## config.mk

```make
export PLATFORM = ihp-sg13g2
export DESIGN_NAME = q_load_ctrl
export DESIGN_NICKNAME = d
export VERILOG_FILES = /design/src/rtl/q_load_ctrl_pkg.sv /design/src/rtl/q_load_ctrl.sv
export SDC_FILE = /design/constraint.sdc
export NUM_CORES = 1
export LEC_CHECK = 0
export BUFFER_PORTS_ARGS = -buffer_cell sg13g2_buf_1
export CORE_UTILIZATION = 57
export DETAILED_ROUTE_END_ITERATION = 8
export PLACE_DENSITY = 0.88
export SLEW_MARGIN = 25
export SYNTH_ARGS = -nofsm -noshare
export SYNTH_HDL_FRONTEND = slang
export SYNTH_SLANG_ARGS = --single-unit
```

## constraint.sdc

```tcl
create_clock -name clk -period 3.6 [get_ports clk]
set_input_delay 0.72 -clock clk [delete_from_list [all_inputs] [get_ports clk]]
set_output_delay 0.72 -clock clk [all_outputs]
set_load 0.02 [all_outputs]
```

## src/rtl/q_load_ctrl_pkg.sv

```systemverilog
// rtl/q_load_ctrl_pkg.sv - shared types and sizes for the Q row loader
package q_load_ctrl_pkg;

    // Number of processing elements; one Q row per PE fills a bank.
    localparam int NUM_PES    = 4;
    localparam int Q_ELEM_W   = 16;
    localparam int Q_VECTOR_W = NUM_PES * Q_ELEM_W;

    typedef logic [Q_VECTOR_W-1:0] q_vector_t;

    typedef enum logic [1:0] {
        IDLE = 2'd0,
        LOAD = 2'd1,
        PAD  = 2'd2,
        DONE = 2'd3
    } q_load_state_t;

endpackage

```

## src/rtl/q_load_ctrl.sv

```systemverilog
// rtl/q_load_ctrl.sv - streams Q rows from memory into the Q buffer fill bank
module q_load_ctrl
    import q_load_ctrl_pkg::*;
#(
    parameter int NUM_ROWS  = NUM_PES,
    parameter int ADDR_W    = 32,
    parameter int ROW_BYTES = 64,
    parameter int MAX_OUTST = 4,
    parameter int CNT_W     = 16
) (
    input  logic              clk,
    input  logic              rst,
    input  logic              start,
    input  logic [ADDR_W-1:0] base_addr,
    input  logic [CNT_W-1:0]  num_rows,
    output logic              busy,
    output logic              done,
    output logic              mem_req_valid,
    input  logic              mem_req_ready,
    output logic [ADDR_W-1:0] mem_req_addr,
    input  logic              mem_resp_valid,
    output logic              mem_resp_ready,
    input  q_vector_t         mem_resp_data,
    output logic              sram_write_enable,
    output q_vector_t         sram_write_data,
    input  logic              sram_ready
);

    localparam int OUT_W  = $clog2(MAX_OUTST + 1);
    localparam int BANK_W = (NUM_ROWS > 1) ? $clog2(NUM_ROWS) : 1;

    q_load_state_t     state;
    q_load_state_t     state_next;
    logic [ADDR_W-1:0] base_q;
    logic [CNT_W-1:0]  num_q;
    logic [CNT_W-1:0]  issued;
    logic [CNT_W-1:0]  written;
    logic [OUT_W-1:0]  outstanding;
    logic [BANK_W-1:0] bank_idx;
    logic [BANK_W-1:0] bank_next;

    logic can_issue;
    logic req_fire;
    logic resp_fire;
    logic wr_fire;
    logic bank_wrap;
    logic last_write;

    // Request eligibility and handshake decodes, kept outside the FSM block
    // so the next-state logic never feeds back on its own outputs.
    assign can_issue  = (state == LOAD) && (issued < num_q) &&
                        (outstanding < OUT_W'(MAX_OUTST));
    assign req_fire   = can_issue && mem_req_ready;
    assign resp_fire  = (state == LOAD) && mem_resp_valid && sram_ready;
    assign wr_fire    = (((state == LOAD) && mem_resp_valid) || (state == PAD)) && sram_ready;
    assign bank_wrap  = (bank_idx == BANK_W'(NUM_ROWS - 1));
    assign bank_next  = bank_wrap ? '0 : bank_idx + BANK_W'(1);
    assign last_write = ((written + CNT_W'(1)) == num_q);

    assign mem_req_addr = base_q + ADDR_W'(issued) * ADDR_W'(ROW_BYTES);

    // Next-state decode and per-state output drive.
    always_comb begin
        state_next        = state;
        busy              = 1'b0;
        done              = 1'b0;
        mem_req_valid     = 1'b0;
        mem_resp_ready    = 1'b0;
        sram_write_enable = 1'b0;
        sram_write_data   = '0;
        case (state)
            IDLE: begin
                if (start) begin
                    state_next = (num_rows == '0) ? DONE : LOAD;
                end
            end
            LOAD: begin
                busy              = 1'b1;
                mem_req_valid     = can_issue;
                mem_resp_ready    = sram_ready;
                sram_write_enable = mem_resp_valid;
                sram_write_data   = mem_resp_data;
                if (wr_fire && last_write) begin
                    state_next = bank_wrap ? DONE : PAD;
                end
            end
            PAD: begin
                busy              = 1'b1;
                sram_write_enable = 1'b1;
                if (wr_fire && bank_wrap) begin
                    state_next = DONE;
                end
            end
            DONE: begin
                done       = 1'b1;
                state_next = IDLE;
            end
            default: state_next = IDLE;
        endcase
    end

    // State register, job latch and progress counters.
    always_ff @(posedge clk or negedge rst) begin
        if (!rst) begin
            state       <= IDLE;
            base_q      <= '0;
            num_q       <= '0;
            issued      <= '0;
            written     <= '0;
            outstanding <= '0;
            bank_idx    <= '0;
        end else begin
            state <= state_next;
            if ((state == IDLE) && start) begin
                base_q      <= base_addr;
                num_q       <= num_rows;
                issued      <= '0;
                written     <= '0;
                outstanding <= '0;
                bank_idx    <= '0;
            end else begin
                if (req_fire) begin
                    issued <= issued + CNT_W'(1);
                end
                case ({req_fire, resp_fire})
                    2'b10:   outstanding <= outstanding + OUT_W'(1);
                    2'b01:   outstanding <= outstanding - OUT_W'(1);
                    default: outstanding <= outstanding;
                endcase
                if (wr_fire) begin
                    bank_idx <= bank_next;
                    if (state == LOAD) begin
                        written <= written + CNT_W'(1);
                    end
                end
            end
        end
    end

endmodule

```

# Word-level counts from Yosys, hierarchy flattened
# Index checks and enable logic that the tools add are counted.
[totals]
reg_bits = 87
in_bits = 118
out_inout_bits = 101
word_cells = 66
[op_classes]
addsub = 6
n_lt_le_gt_ge = 2
n_eq_ne = 10
muxes = 22
reduce_logical = 19
[ops]
columns = ["op", "count"]
rows = [
  ["$mux W16", 5],
  ["$mux W64", 1],
  ["$add A16 B1 Y16 const B", 2],
  ["$add A32 B22 Y32", 1],
  ["$eq A16 B16 Y1", 1],
  ["$logic_not A16 Y1", 1],
  ["$lt A16 B16 Y1", 1],
  ["$mux W2", 7],
  ["$logic_and A1 B1 Y1", 9],
  ["$eq A2 B2 Y1 const B", 4],
  ["$pmux W2 S4", 1],
  ["$pmux W3 S2", 1],
  ["$reduce_bool A2 Y1", 3],
  ["$mux W1", 5],
  ["$eq A2 B1 Y1 const B", 2],
  ["$ne A2 B1 Y1 const B", 2],
  ["$add A3 B1 Y3 const B", 1],
  ["$lt A3 B3 Y1 const B", 1],
  ["$mux W3", 1],
  ["$reduce_and A3 Y1", 1],
  ["$reduce_bool A3 Y1", 1],
  ["$sub A3 B1 Y3 const B", 1],
  ["$add A2 B1 Y2 const B", 1],
  ["$logic_not A2 Y1", 1],
  ["other kinds (5)", 5],
]

# Depth between registers and ports, before layout
# Gate-level depths: netlist of run 1.
[depth]
ltp_word = 7
depth_mapped = 12
depth_no_buf = 9

# Least setup slack after synthesis of run 1
# Ideal clock, no wire load.
[synth_timing]
path_kind = "reg2out"
start = "register issued[5]"
end = "output mem_req_addr[28]"
arrival_ns = 1.533
t_required_ns = 2.880
slack_ns = 1.347
stages_incl_launch_ff = 11
n_path_buf = 1
path_cell_list = "dfrbpq_1 -> buf_1 -> inv_1 -> o21ai_1 -> nand2_1 -> a221oi_1 -> or4_1 -> a22oi_1 -> nor3_2 -> and3_1 -> xor2_1"
[synth_via]
elab_chain_cells = 1
[synth_lines]
columns = ["item", "line_no", "rtl"]
rows = [
  ["start, declared", "q_load_ctrl.sv:36", "logic [CNT_W-1:0] issued;"],
  ["start signal, assigned", "q_load_ctrl.sv:123", "issued <= issued + CNT_W'(1);"],
  ["$add A32 B22 Y32", "q_load_ctrl.sv:60", "assign mem_req_addr = base_q + ADDR_W'(issued) * ADDR_W'(ROW_BYTES);"],
  ["end, declared", "q_load_ctrl.sv:20", "output logic [ADDR_W-1:0] mem_req_addr,"],
]
# No other way between the ends.

# Final worst setup path of run 1
[layout_timing]
start = "register issued[4]"
end = "output mem_req_addr[26]"
# Same word-level chain as after synthesis.

==> results of run 1 <==
## where the power goes
group,internal [mW],switching (mW)
Clock,0.342,0.248
Sequential,1.78,0.269
Combinational,0.584,0.668
Total,2.70,1.18
## routing by layer
layer | routed length [microns] | track usage [%] | vias up
Metal2 | 10600 | 24.6 | 2317
Metal4 | 768 | 0.0616 | 2
Metal1 | - | - | 2876
Metal5 | 11 | 0 | -
Metal3 | 11700 | 18.4 | 118
## cell type report
cell class | count | area (sq um)
clock inverter | 9 | 49.0
timing repair buffer | 268 | 1950
clock buffer | 17 | 392
multi-input combinational | 531 | 5670
inverter | 22 | 120
fill | 875 | 5590
sequential | 87 | 4260
## flip-flops by register name, summed over array words and instances (netlist names)
| signal | cells |
|---|---|
| base_q | 32 |
| written | 16 |
| issued | 16 |
| outstanding | 3 |
| num_q | 16 |
| bank_idx | 2 |
| state | 2 |
## worst min-delay path by stage
| stage | end | slack [ns] | cells past startpoint |
|---|---|---|---|
| global placement | base_q[5] | 0.31 | 1 |
| detailed placement | base_q[3] | 0.31 | 1 |
| global route | base_q[5] | 0.33 | 1 |
| finish | base_q[5] | 0.31 | 1 |
| floorplan | written[15] | 0.28 | 1 |
| CTS | base_q[5] | 0.32 | 1 |
## critical path: cells and delay by family (launching register included)
kind	cells	cell delay, ns
AO/OA/AOI/OAI	3	0.46
flip-flops	1	0.23
XOR/XNOR	1	0.11
buffers and inverters	2	0.29
AND/OR/NAND/NOR	5	0.83
## logic make-up after synthesis
group           after synthesis  share of synthesized area (%)
xor+xnor                     77                           10.5
simple gates                288                           24.0
mux                          45                           7.68
flops                        87                           40.1
compound gates              121                           11.1
buf+inv                      87                           6.60
## through the flow
stage / hold WS, ns / util (%) / cell area [sq um]
global route: 0.328 / 69.0 / 12400
finish: 0.314 / 69.0 / 12400
CTS: 0.319 / 69.0 / 12400
global placement: 0.307 / 66.5 / 12000
detailed placement: 0.309 / 66.5 / 12000
floorplan: 0.281 / - / 10600
## placed cells by master (no fill, tap or decap), types with 31 or more instances in the layout
master,n
a21oi_1,34
and2_1,78
buf_1,268
dfrbpq_1,87
inv_1,31
mux2_1,45
nand2_1,48
nor2_1,58
o21ai_1,61
xnor2_1,51
==> qor.csv, run 1 <==
metric,value,unit
status,finished with violations,
failing checks,fanout limit,
Post-CTS Setup Bufs,0,
hold_buf cts,0,
post-synth cell types,34,
total CTS buffers,17,
critical path type,flip-flop to output pin,
final non-filler cell total,934,
H-tree Lvls,4,
startpoint types,flip-flop,
worst-margin pin slew,0.321,ns
Mapped Area,10600,sq um
leading area contributor after synthesis,dfrbpq_1,
Rows,35,
initial core utilization,59.0,%
Die Y-Extent,172,microns
routed via count,5313,
routed length per instance,24.7,microns
fmax,0.339,GHz
Placed Cells,908,
Top Ports,219,
Total Power,3.89,mW
final wirelength,23.1,mm
vias in the first global route,5528,
post-cts resize count,0,
sequential area share after synthesis,40.1,%
Worst Hold Class,flip-flop to flip-flop,
gpl congestion,0.657,
fin worst setup slack,0.654,ns
worst r2r src,issued[9],
clock period minus worst slack,2.95,ns
final setup fails,0,
clock root buffer master,buf_4,
max-fanout violation count,1,
layout cell share with drive strength beyond 1,2.46,%
"Avg Cell Area, Syn",15.1,sq um
fin crit share,81.8,%
RSZ-0062 raised after global routing,no,
worst endpoint data arrival time,2.23,ns
slowest stage cell on the critical path,nor3_2,
Critical Path Start,issued[4],
PD cells,313,nW/um^2
Final #Nets,1045,
worst-path fanout max,8,
Reg2Reg Capture Point,issued[10],
Max-cap violations,0,
Pleak,421,nW
Synth top cells by count,"dfrbpq_1 (87), and2_1 (78), o21ai_1 (61), nor2_1 (58), buf_1 (53)",
reg2reg path depth,11,
initial drt markers,291,
Synth Net Count,823,
DP HPWL,18.9,mm
core area,18000,sq um
Final Max Slew Viols,0,
element type at the critical path end,output pin,
Routed Antenna Nets,0,
diodes inserted,0,
Most common cell on crit path,buf_1,
relative slew slack,87.2,%
r2r setup slk,1.54,ns
drt drc,0,
antenna violations before repair,0,
ranking of synthesized cells by area,"dfrbpq_1 (40%), mux2_1 (7.7%), xnor2_1 (7.0%)",
CTS Sinks,87,
largest net degree at the start of global routing,17,
setup TNS,0,ns
Die W,172,microns
"count leader, synth",dfrbpq_1,
Final Hold Fails,0,
maximum buffer depth of the clock tree,2,
first-pass GRT wire length,36.0,mm
CP required,2.88,ns
tapcells inserted,0,
Pre-Repair DR Iteration Count,4,
Vias/cell,5.69,
Mapped Cells,705,
global route overflow,0,
#FFs+latches synth,87,
hold_sp,base_q[5],
port buffer count,218,
Synthesis Warnings,1,
worst-case clock skew,0.00255,ns
Max VDD drop,5.11,mV
Global Route Usage Sum,10.6,%
"Cell Chain, Critical Path",buf_1 -> nor3_1 -> o21ai_1 -> nand2_1 -> a221oi_1 -> or4_1 -> a22oi_1 -> nor3_2 -> and3_1 -> xor2_1 -> buf_1,
area share of the largest cell type after synthesis,40.1,%
Layout Area Growth over Synthesis,17.0,%
Placement Setup Slack,1.03,ns
Critical Path End,mem_req_addr[26],
"CTS clk-pin slew, worst paths",0.03,ns
worst skew pair latency,0.33,ns
Crit path largest cell delay,0.27,ns
die area,29500,sq um
CTS tree,done,
Post-synth top flop,dfrbpq_1,
No activity file was read; power rests on OpenSTA's default activity.
==> run 2: changes to the inputs <==
Settings changed: ABC_AREA from default to 1, CORE_UTILIZATION 57 to 52, PLACE_DENSITY 0.88 to 0.83.
Clock period 3.6 ns to 3.1 ns, I/O delays scaled along.
==> run 2 against run 1 <==
Against the previous run:
- the run still ends with fanout limit unresolved
- global-route usage decreased by 0.98 points
- setup slack got worse by 0.39 ns
- combinational power increased by 57%
- core utilization decreased by 4.9 points
- synthesized cell count increased by 1.4%
- clock power increased by 16%
- worst hold slack got worse by 0.019 ns
- count of clock-buffer cells in the layout unchanged
- area after synthesis decreased by 7.4%
- routed wire length decreased by 6.0%
- sequential power increased by 13%
- die area increased by 1.2%
- critical path type unchanged
==> qor.csv, run 2 <==
metric,value,unit
drt drc,0,
worst r2r src,written[0],
final wirelength,21.7,mm
total CTS buffers,17,
"Cell Chain, Critical Path",nand2_2 -> inv_1 -> a21oi_2 -> nand2_1 -> nand3_1 -> nand2_2 -> nand3_1 -> nand2_1 -> nand3_1 -> nand2_2 -> nand3_1 -> nand2_2 -> nand2_2 -> nand2_2 -> nand2_1 -> nand2_1 -> nand2_2 -> a21oi_2 -> nand2_2 -> nor2_2 -> xor2_1 -> buf_1,
worst-margin pin slew,0.357,ns
failing checks,fanout limit,
H-tree Lvls,4,
Most common cell on crit path,nand2_2,
startpoint types,flip-flop,
Final Max Slew Viols,0,
CTS tree,done,
fmax,0.353,GHz
final setup fails,0,
leading area contributor after synthesis,dfrbpq_1,
die area,29800,sq um
element type at the critical path end,output pin,
critical path type,flip-flop to output pin,
Die Y-Extent,173,microns
initial drt markers,273,
Pre-Repair DR Iteration Count,4,
max reg flops,32,
first-pass GRT wire length,33.0,mm
max-fanout violation count,1,
Worst Hold Class,flip-flop to flip-flop,
Placement Setup Slack,0.570,ns
fin crit share,91.5,%
layout cell share with drive strength beyond 1,5.88,%
Pleak,479,nW
post-layout util,64.1,%
worst skew pair latency,0.34,ns
largest net degree at the start of global routing,17,
Global Route Usage Sum,9.65,%
r2r setup slk,1.00,ns
Metal3 WL post-DR,10.1,mm
hold_buf cts,0,
ranking of synthesized cells by area,"dfrbpq_1 (43%), nand2_1 (9.4%), nor2b_1 (6.6%)",
hold_sp,written[4],
worst endpoint data arrival time,2.22,ns
slowest stage cell on the critical path,dfrbpq_2,
Routed Antenna Nets,0,
Layout Area Growth over Synthesis,21.6,%
antenna violations before repair,0,
clock period minus worst slack,2.84,ns
Mapped Cells,715,
port buffer count,218,
"Avg Cell Area, Syn",13.8,sq um
post-synth cell types,31,
global route overflow,0,
core area,18700,sq um
final non-filler cell total,970,
Top Ports,219,
Synth Net Count,833,
area share of the largest cell type after synthesis,43.3,%
Final Hold Fails,0,
CP required,2.48,ns
Max VDD drop,5.24,mV
WHS Endpoint,written[4],
Top reg by flops,base_q,
status,finished with violations,
worst-case clock skew,0.00520,ns
PD cells,415,nW/um^2
Synth top cells by count,"nand2_1 (127), inv_1 (91), dfrbpq_1 (87), nor2b_1 (72), o21ai_1 (57)",
setup TNS,0,ns
Vias/cell,5.32,
Hold Crit Depth,2,
relative slew slack,85.8,%
Die W,173,microns
reg2reg path depth,22,
tapcells inserted,0,
sequential area share after synthesis,43.3,%
Final #Nets,1081,
routed via count,5162,
Rows,36,
Metal2 WL,11.0,mm
Crit path largest cell delay,0.20,ns
"CTS clk-pin slew, worst paths",0.03,ns
most frequent cells in the layout,"buf_1 (255), nand2_1 (125), inv_1 (100)",
WL Metal4,631,microns
fin worst setup slack,0.263,ns
Mapped Area,9850,sq um
Post-synth top flop,dfrbpq_1,
clock root buffer master,buf_4,
maximum buffer depth of the clock tree,2,
diodes inserted,0,
routed length per instance,22.4,microns
Synthesis Warnings,1,
worst-path fanout max,6,
WP buf/inv,2,
gpl congestion,0.513,
Placed Cells,944,
CTS Sinks,87,
"count leader, synth",nand2_1,
vias in the first global route,5205,
"commonest non-fill, non-tap cell in the layout",buf_1,
DP HPWL,18.6,mm
cell family with the largest share of critical-path delay,simple AND/OR/NAND/NOR gates,
initial core utilization,52.7,%
Reg2Reg Capture Point,state[1],
Max-cap violations,0,
#FFs+latches synth,87,
[run 2: changes by cell type in the layout (fill, tap and decap cells not counted), moves of 17 or more]
cell	previous run	this run
inv_1	31	100
a21oi_1	34	17
nor2b_1	18	72
xnor2_1	51	33
nand2_2	0	17
mux2_1	45	22
nand2_1	48	125
and2_1	78	4
[run 2: area by class of cell]
cell class | count | area (sq um)
repair buffers | 259 | 1890
clock buffers | 17 | 392
flip-flops and latches | 87 | 4270
clock inverters | 9 | 49.0
fillers | 988 | 6710
multi-input cells | 504 | 4860
inverters | 94 | 521
[run 2: per-layer routing]
| layer | track usage [%] | share of wire, % |
|---|---|---|
| Metal2 | 23.9 | 51 |
| Metal4 | 0.0307 | 2.9 |
| Metal3 | 15.5 | 47 |
| Metal5 | 0 | 0 |
[run 2: power by group]
part           internal [mW]  switching, mW
logic                  0.733           1.23
registers               2.12          0.199
clock network          0.398          0.283
total                   3.25           1.71
[run 2: what timing repair did]
action | 4_1_cts | 5_1_grt
setup buffers | 0 | 0
gates resized for setup | 0 | 8
setup endpoints to repair | 0 | 5
[run 2: cells by family (layout without fill, tap and decap cells)]
logic type      after synthesis  after routing  share of synthesized area [%]
buf+inv                     124            379                           7.48
compound gates               87             87                           8.42
xor+xnor                     48             48                           7.07
flops                        87             87                           43.3
simple gates                347            347                           29.7
mux                          22             22                           4.05
[run 2: tightest hold or removal path, stage by stage, from the launching register on]
cell and delay (ns):
dfrbpq_1 0.18, nand2_1 0.04, o21ai_1 0.04
[run 2: worst max-delay path by stage]
| stage | startpoint | end | cells past startpoint |
|---|---|---|---|
| 2_1_floorplan | base_q[6] | mem_req_addr[29] | 21 |
| 3_3_place_gp | base_q[6] | mem_req_addr[29] | 22 |
| 3_5_place_dp | base_q[6] | mem_req_addr[29] | 22 |
| 4_1_cts | base_q[6] | mem_req_addr[29] | 22 |
| 5_1_grt | base_q[6] | mem_req_addr[30] | 23 |
| 6_report | base_q[6] | mem_req_addr[29] | 22 |
[run 2: through the flow]
| stage | cell area, sq um | hold WS (ns) | power, mW |
|---|---|---|---|
| 2_1_floorplan | 9850 | 0.268 | 3.66 |
| 3_3_place_gp | 11500 | 0.279 | 4.25 |
| 3_5_place_dp | 11500 | 0.286 | 4.29 |
| 4_1_cts | 12000 | 0.297 | 4.98 |
| 5_1_grt | 12000 | 0.317 | 5.27 |
| 6_report | 12000 | 0.295 | 4.96 |
==> run 3: changes to the inputs <==
Settings changed: BUFFER_PORTS_ARGS -buffer_cell sg13g2_buf_1 to -buffer_cell sg13g2_buf_2, CAP_MARGIN from default to 10, MAX_ROUTING_LAYER from default to Metal4.
==> run 3 against run 2 <==
Against the previous run:
- clock skew about the same
- non-clock buffer count up 2
- power up 2.6%
- first-iteration DRC count down 20%
- final area up 3.3%
- count of clock-buffer cells in the layout unchanged
- the run still ends with fanout limit unresolved
- highest routed layer unchanged
- via count up 0.95%
- global-route usage up 3.6 points
- largest power group unchanged
- core utilization up 2.1 points
==> qor.csv, run 3 (synthesis gave the netlist of run 2 again) <==
metric,value,unit
fin crit share,91.0,%
Pre-Repair DR Iteration Count,4,
DP HPWL,18.6,mm
"commonest non-fill, non-tap cell in the layout",buf_2,
tapcells inserted,0,
Max-cap violations,0,
die area,29800,sq um
Final Max Slew Viols,0,
Top Ports,219,
RSZ-0062 raised after global routing,no,
element type at the critical path end,output pin,
critical path type,flip-flop to output pin,
vias in the first global route,5145,
startpoint types,flip-flop,
Hold WS,0.297,ns
max-fanout violation count,1,
Final #Nets,1083,
port buffer count,218,
CP required,2.48,ns
Max VDD drop,5.87,mV
Final Hold Fails,0,
setup TNS,0,ns
Placed Cells,945,
total CTS buffers,17,
Routed Antenna Nets,0,
layout cell share with drive strength beyond 1,27.9,%
CTS tree,done,
final non-filler cell total,972,
worst-margin pin slew,0.386,ns
H-tree Lvls,4,
Rows,36,
initial core utilization,52.7,%
worst-path fanout max,6,
relative slew slack,84.6,%
CTS Sinks,87,
final wirelength,22.0,mm
routed via count,5211,
first-pass GRT wire length,32.9,mm
core area,18700,sq um
fin worst setup slack,0.279,ns
diodes inserted,0,
gpl congestion,0.633,
PD cells,412,nW/um^2
Pleak,465,nW
Top reg by flops,base_q,
maximum buffer depth of the clock tree,2,
initial drt markers,219,
failing checks,fanout limit,
clock period minus worst slack,2.82,ns
worst skew pair latency,0.33,ns
drt drc,0,
largest net degree at the start of global routing,17,
most frequent cells in the layout,"buf_2 (218), nand2_1 (125), inv_1 (100)",
antenna violations before repair,0,
Die Y-Extent,173,microns
Layout Area Growth over Synthesis,25.6,%
Vias/cell,5.36,
worst-case clock skew,0.00498,ns
Worst Hold Class,flip-flop to flip-flop,
"CTS clk-pin slew, worst paths",0.04,ns
final setup fails,0,
hold_buf cts,0,
Placement Setup Slack,0.575,ns
fmax,0.355,GHz
max reg flops,32,
Die W,173,microns
worst endpoint data arrival time,2.20,ns
status,finished with violations,
clock root buffer master,buf_4,
routed length per instance,22.6,microns
Global Route Usage Sum,13.3,%
global route overflow,0,
-- run 3: cell types whose count changed in the layout (fill, tap and decap cells not counted) --
cell,delta
buf_2,+214
buf_1,-212
inv_2,+1
inv_4,-1
-- run 3: worst max-delay path: stages, from the launching register on --
cell and delay, ns:
dfrbpq_2 0.21, nand2_2 0.06, inv_1 0.05, a21oi_2 0.07
nand2_1 0.05, nand3_1 0.12, nand2_2 0.06, nand3_1 0.10
nand2_2 0.05, nand3_1 0.11, nand2_2 0.05, nand3_1 0.08
nand2_2 0.06, nand2_2 0.05, nand2_2 0.04, nand2_1 0.05
nand2_1 0.05, nand2_2 0.07, a21oi_2 0.16, nand2_2 0.09
nor2_2 0.08, xor2_1 0.11, buf_2 0.11
-- run 3: path summary, 6_finish.rpt --
check,start,to,slack (ns),cells past startpoint
setup / recovery,base_q[6],mem_req_addr[29],0.28,22
hold / removal,written[10],written[10],0.30,2
setup reg to reg,issued[0],issued[3],1.00,18
hold reg to reg,written[10],written[10],0.30,2
max in group asynchronous,rst,num_q[0],1.86,4
min in group asynchronous,rst,num_q[13],0.52,1
-- run 3: metal layers --
layer	part of all wire, %	global-route usage (%)	wire length (microns)	up-vias
Metal5	0	-	0	-
Metal3	48	15.6	10500	130
Metal1	-	-	-	2835
Metal4	2.8	0.0153	624	0
Metal2	49	23.5	10900	2246
-- run 3: cell type report --
class / count / area, sq um
multi-input cells: 504 / 4860
flip-flops and latches: 87 / 4270
clock inverters: 9 / 49.0
clock buffers: 17 / 392
fillers: 991 / 6310
inverters: 94 / 517
repair buffers: 261 / 2290
-- run 3: repair_timing --
item	CTS	global route
setup buffers	0	1
setup endpoints to repair	0	4
resized for setup	0	5
-- run 3: per-stage QoR --
step	cell area, sq um	utilization, %	total power, mW
detailed placement	11900	63.8	4.42
global placement	11900	63.8	4.38
CTS	12400	66.1	5.11
global route	12400	66.2	5.39
finish	12400	66.2	5.09
floorplan	9850	-	3.66
-- run 3: report_power, final --
part | internal (mW) | switching, mW
logic | 0.851 | 1.24
clock network | 0.398 | 0.285
registers | 2.12 | 0.199
